--- src/rtl/concat_pkg.sv ---
// concat_pkg: shared types and default widths for the header/nonce
// concatenator.
//   estado_t     IDLE / RUN / DONE state encoding
//   HDR_W_DEF    default header width
//   NONCE_W_DEF  default nonce width
package concat_pkg;

    typedef enum logic [1:0] {
        IDLE = 2'd0,
        RUN  = 2'd1,
        DONE = 2'd2
    } estado_t;

    localparam int HDR_W_DEF   = 96;
    localparam int NONCE_W_DEF = 32;

endpackage

--- src/rtl/contador_nonce.sv ---
// contador_nonce: loadable nonce counter with an inclusive upper limit.
//   clk, reset_L  clock, async active-low reset
//   load          latch valor_ini into the counter and limite into the limit register
//   en            advance the counter by one (wraps modulo 2^NONCE_W)
//   valor_ini     starting nonce
//   limite        last nonce, inclusive
//   nonce_q       current nonce
//   last          nonce_q equals the latched limit
module contador_nonce #(
    parameter int NONCE_W = 32
) (
    input  logic               clk,
    input  logic               reset_L,
    input  logic               load,
    input  logic               en,
    input  logic [NONCE_W-1:0] valor_ini,
    input  logic [NONCE_W-1:0] limite,
    output logic [NONCE_W-1:0] nonce_q,
    output logic               last
);

    logic [NONCE_W-1:0] fin_q;

    always_ff @(posedge clk or negedge reset_L) begin
        if (!reset_L) begin
            nonce_q <= '0;
            fin_q   <= '0;
        end else if (load) begin
            nonce_q <= valor_ini;
            fin_q   <= limite;
        end else if (en) begin
            // Natural overflow gives the wrap 2^NONCE_W-1 -> 0.
            nonce_q <= nonce_q + NONCE_W'(1);
        end
    end

    assign last = (nonce_q == fin_q);

endmodule

--- src/rtl/concatenador_barrido.sv ---
// concatenador_barrido: latches a block header, then sweeps the nonce range
// [nonce_ini .. nonce_fin] (inclusive, wrapping), emitting one {header, nonce}
// block per valid/ready transfer to the hash core.
//   clk, reset_L  clock, async active-low reset
//   start         begin a sweep (only honoured in IDLE)
//   entrada       header, latched with start
//   nonce_ini     first nonce, latched with start
//   nonce_fin     last nonce (inclusive), latched with start
//   ready_in      hash core accepts the current block
//   stop          (only with CONCAT_STOP_EN) abort the sweep after this cycle
//   bloque_in     {header_q, nonce_q}, header in MSBs
//   valid_out     bloque_in holds a valid block
//   busy          sweep in progress
//   done          one-cycle pulse after the sweep ends
// Optional feature macro: CONCAT_STOP_EN adds the stop input.
module concatenador_barrido
    import concat_pkg::*;
#(
    parameter int HDR_W   = HDR_W_DEF,
    parameter int NONCE_W = NONCE_W_DEF
) (
    input  logic                       clk,
    input  logic                       reset_L,
    input  logic                       start,
    input  logic [HDR_W-1:0]           entrada,
    input  logic [NONCE_W-1:0]         nonce_ini,
    input  logic [NONCE_W-1:0]         nonce_fin,
    input  logic                       ready_in,
`ifdef CONCAT_STOP_EN
    input  logic                       stop,
`endif
    output logic [HDR_W+NONCE_W-1:0]   bloque_in,
    output logic                       valid_out,
    output logic                       busy,
    output logic                       done
);

    estado_t            estado, estado_sig;
    logic [HDR_W-1:0]   header_q;
    logic [NONCE_W-1:0] nonce_q;
    logic               last;
    logic               carga, acepta, avanza, stop_w;

`ifdef CONCAT_STOP_EN
    assign stop_w = stop && (estado == RUN);
`else
    assign stop_w = 1'b0;
`endif

    assign carga  = (estado == IDLE) && start;
    assign acepta = (estado == RUN) && ready_in;
    // The final block and a stopped sweep leave the nonce where it is, so
    // bloque_in keeps showing the last block offered.
    assign avanza = acepta && !last && !stop_w;

    contador_nonce #(.NONCE_W(NONCE_W)) u_contador (
        .clk       (clk),
        .reset_L   (reset_L),
        .load      (carga),
        .en        (avanza),
        .valor_ini (nonce_ini),
        .limite    (nonce_fin),
        .nonce_q   (nonce_q),
        .last      (last)
    );

    always_ff @(posedge clk or negedge reset_L) begin
        if (!reset_L) begin
            estado   <= IDLE;
            header_q <= '0;
        end else begin
            estado <= estado_sig;
            if (carga) header_q <= entrada;
        end
    end

    always_comb begin
        estado_sig = estado;
        case (estado)
            IDLE:    if (start) estado_sig = RUN;
            RUN:     if (stop_w || (acepta && last)) estado_sig = DONE;
            DONE:    estado_sig = IDLE;
            default: estado_sig = IDLE;
        endcase
    end

    // All outputs decode straight from flops: no combinational path from
    // inputs, and valid_out can only fall through a RUN->DONE transition.
    assign bloque_in = {header_q, nonce_q};
    assign valid_out = (estado == RUN);
    assign busy      = (estado == RUN);
    assign done      = (estado == DONE);

endmodule

--- config.mk ---
export PLATFORM = asap7
export DESIGN_NAME = concatenador_barrido
export DESIGN_NICKNAME = d
export VERILOG_FILES = /design/src/rtl/concat_pkg.sv /design/src/rtl/contador_nonce.sv /design/src/rtl/concatenador_barrido.sv
export SDC_FILE = /design/constraint.sdc
export NUM_CORES = 1
export LEC_CHECK = 0
export ABC_AREA = 1
export BUFFER_PORTS_ARGS = -buffer_cell BUFx3_ASAP7_75t_R
export CORE_UTILIZATION = 50
export CORNER = WC
export CTS_CLUSTER_SIZE = 10
export DETAILED_ROUTE_END_ITERATION = 16
export HOLD_SLACK_MARGIN = 5.0
export PLACE_DENSITY_LB_ADDON = 0.3
export SLEW_MARGIN = 20
export SYNTH_ARGS = -nofsm -noshare
export SYNTH_HDL_FRONTEND = slang
export SYNTH_SLANG_ARGS = --single-unit
--- constraint.sdc ---
# times in ps, capacitances in fF
create_clock -name clk -period 1370 [get_ports clk]
set_input_delay 205.5 -clock clk [delete_from_list [all_inputs] [get_ports clk]]
set_output_delay 205.5 -clock clk [all_outputs]
set_load 1 [all_outputs]
**Word level (Yosys, flattened, before mapping)**

Index checks and enable logic that the tools add are counted.

- Bits of input ports: 164
- Register bits: 162
- Word-level logic and storage cells: 23

- Equality and inequality tests: 5
- Reductions and logical operators: 8
- Multiplexer cells: 5
- Add/subtract/negate cells: 1

Operators by type and width:

| cell | number |
|---|---|
| $mux 32 | 2 |
| $add 32x1->32 const B | 1 |
| $eq 32x32->1 | 1 |
| $logic_and 1x1->1 | 4 |
| $mux 2 | 2 |
| $pmux 2 s2 | 1 |
| $eq 2x1->1 const B | 1 |
| $eq 2x2->1 const B | 1 |
| $logic_not 2->1 | 1 |
| $ne 2x1->1 const B | 1 |
| $ne 2x2->1 const B | 1 |
| $reduce_and 2->1 | 1 |
| $reduce_bool 2->1 | 1 |
| $logic_not 1->1 | 1 |

**Depth between registers and ports, before layout**

Gate-level depths: netlist (run 1).

- Word-level depth: 5
- Mapped depth: 11
- Gate-level depth less buffers: 10

**Hierarchy**

Synthesis (run 1) repeated with hierarchy kept, for this count alone.

- Cell total of the unflattened synthesis: 983
- Area, all modules: 136.031 µm²

Modules (own cells, without submodules):

| module | times used | cells an instance | seq. area each (µm²) | area each (µm²) |
|---|---|---|---|---|
| concatenador_barrido | 1 | 527 | 37.150 | 72.258 |
| contador_nonce | 1 | 456 | 24.261 | 63.773 |

**Worst setup path after synthesis (run 1)**

No wires, ideal clock.

- Path kind: input-to-reg
- From: input start
- To: register u_contador.nonce_q[10]
- Required time: 1333.0 ps
- Library setup time: 37.0 ps
- Arrival: 486.7 ps
- Path slack: 846.3 ps
- Stages: 7
- Cell sequence: AND3x1 > BUFx2 > INVx2 > BUFx2 > BUFx2 > AOI21x1 > OAI21x1

- Longest elaborated chain between the ends: 2

RTL lines:

| element | RTL line | source |
|---|---|---|
| start, declared | concatenador_barrido.sv:24 | `input logic start,` |
| $logic_and 1x1->1 * | concatenador_barrido.sv:50 | `assign carga = (estado == IDLE) && start;` |
| $mux 32 / $reduce_bool 2->1 (equally long branches) | - |  |
| end signal, assigned | contador_nonce.sv:29 | `nonce_q <= valor_ini;` |
| end signal, assigned | contador_nonce.sv:33 | `nonce_q <= nonce_q + NONCE_W'(1);` |
| end, declared | contador_nonce.sv:18 | `output logic [NONCE_W-1:0] nonce_q,` |

Mark *: on every way between the ends. The rest lies on a longest branch, timed or not.
A chain may end at the register's enable or synchronous reset.

**Worst setup path in the final report (run 1)**

- From: register estado[1]
- To: register header_q[32]

- Longest elaborated chain between the ends: 2

RTL lines:

| element | RTL line | source |
|---|---|---|
| start, declared | concatenador_barrido.sv:38 | `estado_t estado, estado_sig;` |
| start signal, assigned | concatenador_barrido.sv:72 | `estado <= estado_sig;` |
| $logic_not 2->1 | concatenador_barrido.sv:50 |  |
| $logic_and 1x1->1 | concatenador_barrido.sv:50 |  |
| end signal, assigned | concatenador_barrido.sv:73 | `if (carga) header_q <= entrada;` |
| end, declared | concatenador_barrido.sv:39 | `logic [HDR_W-1:0] header_q;` |

No other way between the ends.

==> results by group, run 1 <==
Global route
  • First-pass GRT wire length: 4.66 mm
  • Largest net degree at the start of global routing: 103
  • Vias in the first global route: 9166
  • GRT Total Usage: 10.6%
  • Remaining global-route overflow: 0

STA
  • Slew headroom: 13.5%
  • Final min period: 720 ps
  • Least-Margin Pin Slew: 277 ps
  • Total negative setup slack: 0 ps
  • Final Hold Fails: 0
  • RSZ-0062 raised after global routing: no
  • Setup violators final: 0
  • Final Max Slew Viols: 0
  • Clock Skews: 8.48 ps
  • F_max: 1.39 GHz
  • Ratio of final minimum period to clock period: 52.5%

Setup path
  • Crit path buf inv count: 4
  • CP delay by family, top: buffers and inverters
  • Worst Setup Path Type: flop to flop
  • CP Capture Type: flop
  • Crit-path cells: AND3x1 > BUFx6f > BUFx16f > BUFx16f > BUFx6f > NOR2x1 > AO21x1
  • WP data required: 1483 ps
  • CP max-delay cell: AND3x1
  • CP arrival: 833 ps
  • Max Fanout on Critical Path: 93
  • CP Launch Type: flop
  • Max incr delay on CP: 139 ps

Route
  • Via count: 9728
  • WL/cell: 1.95 µm
  • WL final: 3.05 mm
  • M3 Routed Length: 1.36 mm
  • Wire length on M4: 464 µm
  • Pre-Repair DR Iteration Count: 4
  • Drt drc: 0
  • M2 Wirelength: 1.03 mm
  • Routed Antenna Nets: 0
  • Via/cell ratio: 6.21
  • DRT iter0 DRCs: 198

Floorplan
  • Height of the die: 18.7 µm
  • Starting Density: 50.9%
  • Core Rows: 61
  • Area of the core: 275 µm²
  • Die ar.: 351 µm²
  • Chip width: 18.7 µm
  • Num ports: 295

Logic synthesis
  • Commonest cells in the netlist: 196 x NOR2x1, 162 x DFFASRHQNx1, 136 x INVx1, 133 x AO21x1, 78 x NAND2x1
  • Top-area cell type share of the netlist area: 43.9%
  • Ranking of synthesized cells by area: DFFASRHQNx1 44%, NOR2x1 12%, AO21x1 8.3%, NAND2x1 4.9%, INVx1 4.3%
  • Ys flop type: DFFASRHQNx1
  • Synth Cell Area: 140 µm²
  • Cell taking the most area after synthesis: DFFASRHQNx1
  • Netlist cell types: 29
  • Mapped Cells: 1003
  • Sequential share of the synthesized area: 43.9%
  • Most common cell in the netlist: NOR2x1
  • Synth Area per Inst: 0.140 µm²
  • Ys Warns: 1
  • Ys async rst share: 100%
  • #FFs+latches synth: 162

Layout
  • Share of cells above drive strength 1: 31.6%
  • FILL cells: 1495
  • Ant. Diodes: 0
  • Layout area overhead: 28.5%
  • Nets: 1596
  • Post-Layout Cell Count: 1566

Clock network
  • CTS resizes: 0
  • Post-CTS setup repair buffer count: 0
  • Clock transition at path regs: 25 ps
  • Worst-skew pair later-pin latency: 126 ps
  • Htree depth: 4
  • CTS Root Cell: BUFx4
  • Post-cts hold buffer count: 0
  • CTS Sinks: 162
  • CTS tree: done
  • Total CTS buffers: 17
  • Longest Clk Path Bufs: 2

Power and ir drop
  • Reg power frac: 36.8%
  • Sw Share: 35.3%
  • Net Switching: 0.193 mW
  • Final Power: 0.546 mW
  • Internal power: 0.352 mW
  • Lkg Pwr: 1830 nW
  • Peak supply drop: 1550 µV
  • Comb power frac: 45.5%
  • Clock power frac: 17.7%
  • PwrDens: 3040 nW/µm²

Placement
  • Dpl hpwl: 2.36 mm
  • DP Cell Count: 1528
  • IO buf count: 294
  • GP Congestion: 0.592

Run
  • # Max-Cap Violations: 0

Hold path
  • Worst Hold Class: input pin to async pin

Status
  • Status: finished, final reports clean
==> cell usage in the layout (no fill, tap or decap), types with 3 or more instances in the layout <==
cell type	count
AO21x1	133
TIEHIx1	162
AOI21x1	22
BUFx6f	4
BUFx3	296
OAI21x1	36
OA21x2	17
INVx6	3
DFFASRHQNx1	162
XNOR2x2	32
BUFx10	19
NOR2x2	5
XOR2x2	29
INVx4	4
XOR2x1	14
NOR3x1	5
BUFx16f	3
NAND3x1	32
AOI22x1	3
NOR2x1	196
INVx2	3
NAND2x1	78
INVx1	136
AND2x2	22
AND3x1	6
NAND2x2	5
==> registers in the layout (all words and copies together), names as in the netlist <==
register,flops
estado,2
header_q,96
u_contador.fin_q,32
u_contador.nonce_q,32
==> path summary, 6_finish.rpt <==
path | endpoint | startpoint | depth (start not counted) | slack, ps
max | header_q[32] | estado[1] | 7 | 650
min | header_q[95] | reset_L | 1 | 75
max reg2reg | header_q[32] | estado[1] | 7 | 650
min reg2reg | u_contador.nonce_q[2] | u_contador.nonce_q[2] | 1 | 105
max in group asynchronous | header_q[58] | reset_L | 4 | 1068
min in group clk | header_q[27] | entrada[27] | 2 | 105
==> power by group through the flow <==
stage / clock network [mW] / logic [mW] / registers [mW]
floorplan: 0 / 0.190 / 0.189
global placement: 0 / 0.245 / 0.203
detailed placement: 0 / 0.248 / 0.203
CTS: 0.0984 / 0.248 / 0.201
global route: 0.101 / 0.261 / 0.205
finish: 0.0967 / 0.248 / 0.201
==> worst register-to-register path: cells and delay by family, from the launching register on <==
kind / cells / stage delay (ps)
buffers and inverters: 4 / 315
flip-flops: 1 / 107
AO/OA/AOI/OAI: 1 / 41
AND/OR/NAND/NOR: 2 / 246
==> metrics by stage <==
stage          setup slack [ps]  util, %  area [µm²]  hold slack [ps]
6_report                    650     65.4         180             75.0
5_1_grt                     655     65.4         180             67.7
4_1_cts                     712     64.6         177             95.2
3_5_place_dp                606     62.6         172              105
3_3_place_gp                617     62.6         172              105
2_1_floorplan               846        -         147             99.3
==> cells by family after synthesis <==
group	synth area share [%]
buf+inv	8.15
simple gates	24.5
other cells	0.0313
flops	43.9
xor+xnor	8.74
compound gates	14.7
==> layer usage <==
metal / part of all wire [%] / track usage (%) / vias up
M1: - / - / 3750
M2: 34 / 21.9 / 5185
M3: 45 / 19.0 / 627
M4: 15 / 7.86 / 164
M5: 6.0 / 3.98 / 2
M6: 0.098 / 0 / 0
M7: 0 / 0 / -
==> layout make-up <==
type	count	area, µm²	share of cell area [%]
Multi-Input combinational cell	640	67.1	37.3
Timing Repair Buffer	308	28.9	16.1
Clock buffer	20	3.98	2.21
Clock inverter	11	1.56	0.867
Inverter	141	6.28	3.49
Tie cell	162	7.09	3.94
Tap cell	122	3.56	1.98
Sequential cell	162	61.4	34.1
Power figures use the tool's default switching activity.
==> inputs of run 2 (changes only) <==
--- a/config.mk
+++ b/config.mk
@@ -7,7 +7,7 @@
 export LEC_CHECK = 0
 export ABC_AREA = 1
 export BUFFER_PORTS_ARGS = -buffer_cell BUFx3_ASAP7_75t_R
-export CORE_UTILIZATION = 50
+export CORE_UTILIZATION = 49
 export CORNER = WC
 export CTS_CLUSTER_SIZE = 10
 export DETAILED_ROUTE_END_ITERATION = 16
==> constraint.sdc (replaced) <==
# times in ps, capacitances in fF
create_clock -name clk -period 612 [get_ports clk]
set_input_delay 91.8 -clock clk [delete_from_list [all_inputs] [get_ports clk]]
set_output_delay 91.8 -clock clk [all_outputs]
set_load 1 [all_outputs]
==> run 2 against run 1 <==
  * Sequential share of layout area decreased by 1.9 points
  * Global-route usage up 0.62 points
  * Maximum frequency up 34%
  * Flip-flop and latch count unchanged
  * Cell count increased by 9.3%
  * Clock skew grew 1.2 ps
  * Clock power up 140%
  * First-iteration DRC count up 25%
  * Power grew 130%
  * Largest cell class unchanged
  * Largest power group unchanged
==> results by group, run 2 (synthesis results as in run 1) <==
Layout
  • Most common cell after layout, fill and taps aside: BUFx3
  • Most flop-heavy register: header_q
  • Largest regs: header_q x96, u_contador.fin_q x32, u_contador.nonce_q x32
  • Post-Layout Cell Count: 1712
  • Nets: 1739
  • Most frequent cells in the layout: 295 x BUFx3, 196 x NOR2x1, 162 x DFFASRHQNx1, 162 x TIEHIx1, 146 x BUFx2
  • Layout area overhead: 36.2%
  • Final instance area: 191 µm²
  • Largest register FFs: 96
  • Ant. Diodes: 0
  • Share of cells above drive strength 1: 37.8%

Placement
  • GP Congestion: 0.587
  • Cell Area, Placed: 173 µm²
  • DP Cell Count: 1543
  • Dpl hpwl: 2.41 mm
  • IO buf count: 294

Route
  • Wire length on M4: 443 µm
  • WL/cell: 1.92 µm
  • Via count: 10600
  • DRT iter0 DRCs: 248
  • Pre-Repair DR Iteration Count: 4
  • M2 Wirelength: 1.12 mm
  • Drt drc: 0
  • Via/cell ratio: 6.19
  • Routed Antenna Nets: 0
  • M3 Routed Length: 1.57 mm
  • WL final: 3.29 mm
  • Max layer used: M5

Setup path
  • Crit-path cells: XOR2x1 > NOR2x1 > NAND2x1 > NOR2x1 > NAND2x1 > OAI21x1 > BUFx3 > NAND3x1 > NAND2x1
  • CP Capture Type: flop
  • WP data required: 703 ps
  • R2R depth: 9
  • R2R Setup Slk: 75 ps
  • Worst Setup Path Type: flop to flop
  • Reg-to-Reg Start: u_contador.nonce_q[23]
  • Max Fanout on Critical Path: 29
  • CP delay by family, top: simple AND/OR/NAND/NOR gates
  • CP Launch Type: flop
  • Cell mode on critical path: NAND2x1
  • CP arrival: 628 ps
  • CP max-delay cell: DFFASRHQNx1
  • Max incr delay on CP: 136 ps
  • Crit path buf inv count: 1
  • FF-to-FF End: u_contador.nonce_q[27]

STA
  • Least-Margin Pin Slew: 228 ps
  • RSZ-0062 raised after global routing: no
  • Total negative setup slack: 0 ps
  • F_max: 1.86 GHz
  • Ratio of final minimum period to clock period: 87.8%
  • Clock Skews: 9.68 ps
  • Final min period: 537 ps
  • Slew headroom: 28.8%
  • Final Max Slew Viols: 0
  • Setup violators final: 0
  • Final Hold Fails: 0

Floorplan
  • Area of the core: 282 µm²
  • Die ar.: 357 µm²
  • Num ports: 295
  • Height of the die: 18.9 µm
  • Chip width: 18.9 µm
  • Core Rows: 62
  • Starting Density: 49.6%

Clock network
  • Longest Clk Path Bufs: 2
  • CTS tree: done
  • Total CTS buffers: 17
  • Worst-skew pair later-pin latency: 126 ps
  • CTS Sinks: 162
  • Htree depth: 4
  • CTS Root Cell: BUFx4
  • Clock transition at path regs: 26 ps

Power and ir drop
  • Lkg Pwr: 1940 nW
  • Peak supply drop: 2570 µV
  • PwrDens: 6570 nW/µm²

Status
  • Status: finished, final reports clean

Global route
  • Vias in the first global route: 10100
  • First-pass GRT wire length: 5.15 mm
  • GRT Total Usage: 11.2%
  • Remaining global-route overflow: 0
  • Largest net degree at the start of global routing: 86

Hold path
  • Worst Hold Class: input pin to async pin

Run
  • # Max-Cap Violations: 0
-- run 2: per-stage QoR --
step / hold slack (ps) / utilization, % / power (mW) / worst slack, ps
finish: 10.4 / 67.6 / 1.25 / 74.8
global route: 6.36 / 67.6 / 1.30 / 61.4
CTS: 11.0 / 67.2 / 1.25 / 84.4
detailed placement: 104 / 61.4 / 1.01 / 90.9
global placement: 103 / 61.4 / 1.00 / 95.0
floorplan: 63.6 / - / 0.847 / 151
-- run 2: worst register-to-register path, stage by stage (launching register included) --
cell and delay (ps):
DFFASRHQNx1 136, XOR2x1 59, NOR2x1 23, NAND2x1 19
NOR2x1 22, NAND2x1 21, OAI21x1 31, BUFx3 117
NAND3x1 47, NAND2x1 30
-- run 2: timing repair --
item	4_1_cts	5_1_grt
setup buffers	0	0
gates resized for setup	0	0
hold buffers	133	1
endpoints found under the hold margin	201	33
-- run 2: how the worst max path moves through the flow --
stage / from / end / cells after the start
after floorplan: u_contador.nonce_q[0] / u_contador.nonce_q[24] / 10
after global placement: u_contador.nonce_q[23] / u_contador.nonce_q[27] / 9
after detailed placement: u_contador.nonce_q[23] / u_contador.nonce_q[22] / 9
after CTS: u_contador.nonce_q[23] / u_contador.nonce_q[27] / 9
after global routing: u_contador.nonce_q[23] / u_contador.nonce_q[4] / 9
final: u_contador.nonce_q[23] / u_contador.nonce_q[27] / 9
-- run 2: area by class of cell --
cell class / instances / area [µm²]
Fill cell: 1379 / 91.5
Tap cell: 124 / 3.62
Timing Repair Buffer: 451 / 38.3
Clock inverter: 14 / 3.21
Sequential cell: 162 / 61.4
Multi-Input combinational cell: 640 / 67.1
Tie cell: 162 / 7.09
Inverter: 141 / 6.28
Clock buffer: 18 / 3.54
-- run 2: routing by layer --
| layer | up-vias | track usage [%] |
|---|---|---|
| M3 | 731 | 22.1 |
| M1 | 4040 | - |
| M5 | 0 | 3.44 |
| M7 | - | 0 |
| M4 | 159 | 5.64 |
| M2 | 5664 | 23.9 |
| M6 | 0 | 0 |
-- run 2: where the power goes --
part	internal [mW]	leakage, nW	total, mW	switching (mW)
Combinational	0.336	1470	0.583	0.246
Sequential	0.345	368	0.441	0.0954
Clock	0.110	107	0.229	0.118
==> inputs of run 3 (changes only) <==
--- a/config.mk
+++ b/config.mk
@@ -12,6 +12,7 @@
 export CTS_CLUSTER_SIZE = 10
 export DETAILED_ROUTE_END_ITERATION = 16
 export HOLD_SLACK_MARGIN = 5.0
+export MAX_ROUTING_LAYER = M5
 export PLACE_DENSITY_LB_ADDON = 0.3
 export SLEW_MARGIN = 20
 export SYNTH_ARGS = -nofsm -noshare
==> run 3 against run 2 <==
  * Non-clock buffer count increased by 7
  * Register-to-register slack gained 8 ps
  * Wire length decreased by 0.21%
  * Clock-buffer cell count increased by 2
  * Die area unchanged
  * Combinational power about the same
  * Critical path depth did not move
  * Design area shrank 0.28%
  * Power fell by 0.89%
  * Maximum frequency grew 1.6%
  * Clock power down 5%
==> results by group, run 3 (synthesis results as in run 1) <==
Status
  • Status: finished, final reports clean

Clock network
  • CTS Sinks: 162
  • CTS tree: done
  • CTS resizes: 0
  • Longest Clk Path Bufs: 2
  • CTS Root Cell: BUFx4
  • Htree depth: 4
  • Post-CTS setup repair buffer count: 0
  • Total CTS buffers: 17
  • Worst-skew pair later-pin latency: 129 ps
  • Clock transition at path regs: 26 ps

STA
  • Clock Skews: 9.16 ps
  • Final Hold Fails: 0
  • Slew headroom: 30.7%
  • F_max: 1.89 GHz
  • Worst setup margin: 83.1 ps
  • Ratio of final minimum period to clock period: 86.4%
  • Final Max Slew Viols: 0
  • RSZ-0062 raised after global routing: no
  • Final min period: 529 ps
  • Setup violators final: 0
  • Total negative setup slack: 0 ps
  • Least-Margin Pin Slew: 222 ps

Global route
  • GRT Total Usage: 14.8%
  • Largest net degree at the start of global routing: 84
  • Vias in the first global route: 10200
  • Remaining global-route overflow: 0
  • First-pass GRT wire length: 5.16 mm

Route
  • Routed Antenna Nets: 0
  • Drt drc: 0
  • Pre-Repair DR Iteration Count: 4
  • DRT iter0 DRCs: 135
  • Via count: 10500
  • Via/cell ratio: 6.12
  • WL final: 3.28 mm
  • WL/cell: 1.91 µm

Power and ir drop
  • PwrDens: 6530 nW/µm²
  • Lkg Pwr: 1950 nW
  • Peak supply drop: 3080 µV

Layout
  • Post-Layout Cell Count: 1719
  • Ant. Diodes: 0
  • Most flop-heavy register: header_q
  • Share of cells above drive strength 1: 38.1%
  • Nets: 1746
  • Final instance area: 190 µm²
  • Largest regs: header_q x96, u_contador.fin_q x32, u_contador.nonce_q x32
  • FILL cells: 1389
  • Largest register FFs: 96
  • Most frequent cells in the layout: 298 x BUFx3, 196 x NOR2x1, 162 x DFFASRHQNx1, 162 x TIEHIx1, 150 x BUFx2
  • Layout area overhead: 35.8%
  • Core Util, Final: 67.4%
  • Most common cell after layout, fill and taps aside: BUFx3

Setup path
  • Max Fanout on Critical Path: 29
  • R2R depth: 9
  • FF-to-FF End: u_contador.nonce_q[9]
  • Worst Setup Path Type: flop to flop
  • CP Launch Type: flop
  • Critical path launch point: u_contador.nonce_q[0]
  • WP data required: 701 ps
  • End point of the critical path: u_contador.nonce_q[9]
  • Reg-to-Reg Start: u_contador.nonce_q[0]
  • CP arrival: 618 ps
  • CP Capture Type: flop
  • R2R Setup Slk: 83 ps

Placement
  • DP Cell Count: 1544
  • Cell Area, Placed: 173 µm²
  • IO buf count: 294
  • GP Congestion: 0.634
  • Setup slack at placement: 89.7 ps
  • Dpl hpwl: 2.46 mm

Hold path
  • Worst Hold Class: input pin to flop

Floorplan
  • Chip width: 18.9 µm
  • Core Rows: 62
  • Height of the die: 18.9 µm
  • Num ports: 295
  • Starting Density: 49.6%
  • Area of the core: 282 µm²
  • Die ar.: 357 µm²

Run
  • # Max-Cap Violations: 0
## run 3: area by class of cell
cell class | count | area (µm²) | share of cell area, %
multi-input combinational | 640 | 67.1 | 35.3
sequential | 162 | 61.4 | 32.3
timing repair buffer | 458 | 39.0 | 20.5
tie | 162 | 7.09 | 3.73
inverter | 141 | 6.28 | 3.31
clock buffer | 20 | 3.95 | 2.08
tap | 124 | 3.62 | 1.90
clock inverter | 12 | 1.59 | 0.836
## run 3: through the flow
| step | hold slack [ps] | total power, mW |
|---|---|---|
| 5_1_grt | 5.07 | 1.29 |
| 6_report | 14.0 | 1.24 |
| 4_1_cts | 7.27 | 1.24 |
| 2_1_floorplan | 63.6 | 0.847 |
| 3_3_place_gp | 103 | 1.00 |
| 3_5_place_dp | 103 | 1.01 |
## run 3: worst min path at each step
stage | from | end | slack (ps) | cells past startpoint
finish | nonce_ini[8] | u_contador.nonce_q[8] | 14 | 4
global route | entrada[43] | header_q[43] | 5 | 3
CTS | nonce_ini[27] | u_contador.nonce_q[27] | 7 | 4
detailed placement | u_contador.nonce_q[2] | u_contador.nonce_q[2] | 103 | 1
global placement | u_contador.nonce_q[2] | u_contador.nonce_q[2] | 103 | 1
floorplan | reset_L | estado[0] | 64 | 0
## run 3: power breakdown
part | total, mW | internal, mW | switching, mW
clock network | 0.217 | 0.114 | 0.103
logic | 0.582 | 0.336 | 0.244
registers | 0.442 | 0.346 | 0.0961
## run 3: metal layers
metal | vias to the layer above | wire (µm) | track usage, % | part of all wire [%]
M7 | - | 0 | - | 0
M6 | 0 | 0 | - | 0
M5 | 0 | 157 | 4.18 | 4.8
M4 | 162 | 408 | 5.38 | 12
M3 | 714 | 1570 | 22.1 | 48
M2 | 5589 | 1140 | 24.4 | 35
M1 | 4053 | - | - | -
## run 3: what timing repair did
action	CTS	global route
hold buffers	133	6
setup endpoints to repair	0	0
endpoints found under the hold margin	212	43
## run 3: critical path: stages (launching register included)
cell and delay [ps]:
DFFASRHQNx1 129, XOR2x2 62, NOR2x1 20, NAND2x1 18, NOR2x1 22, NAND2x1 20, OAI21x1 33, BUFx3 118
NAND3x1 35, OAI21x1 19
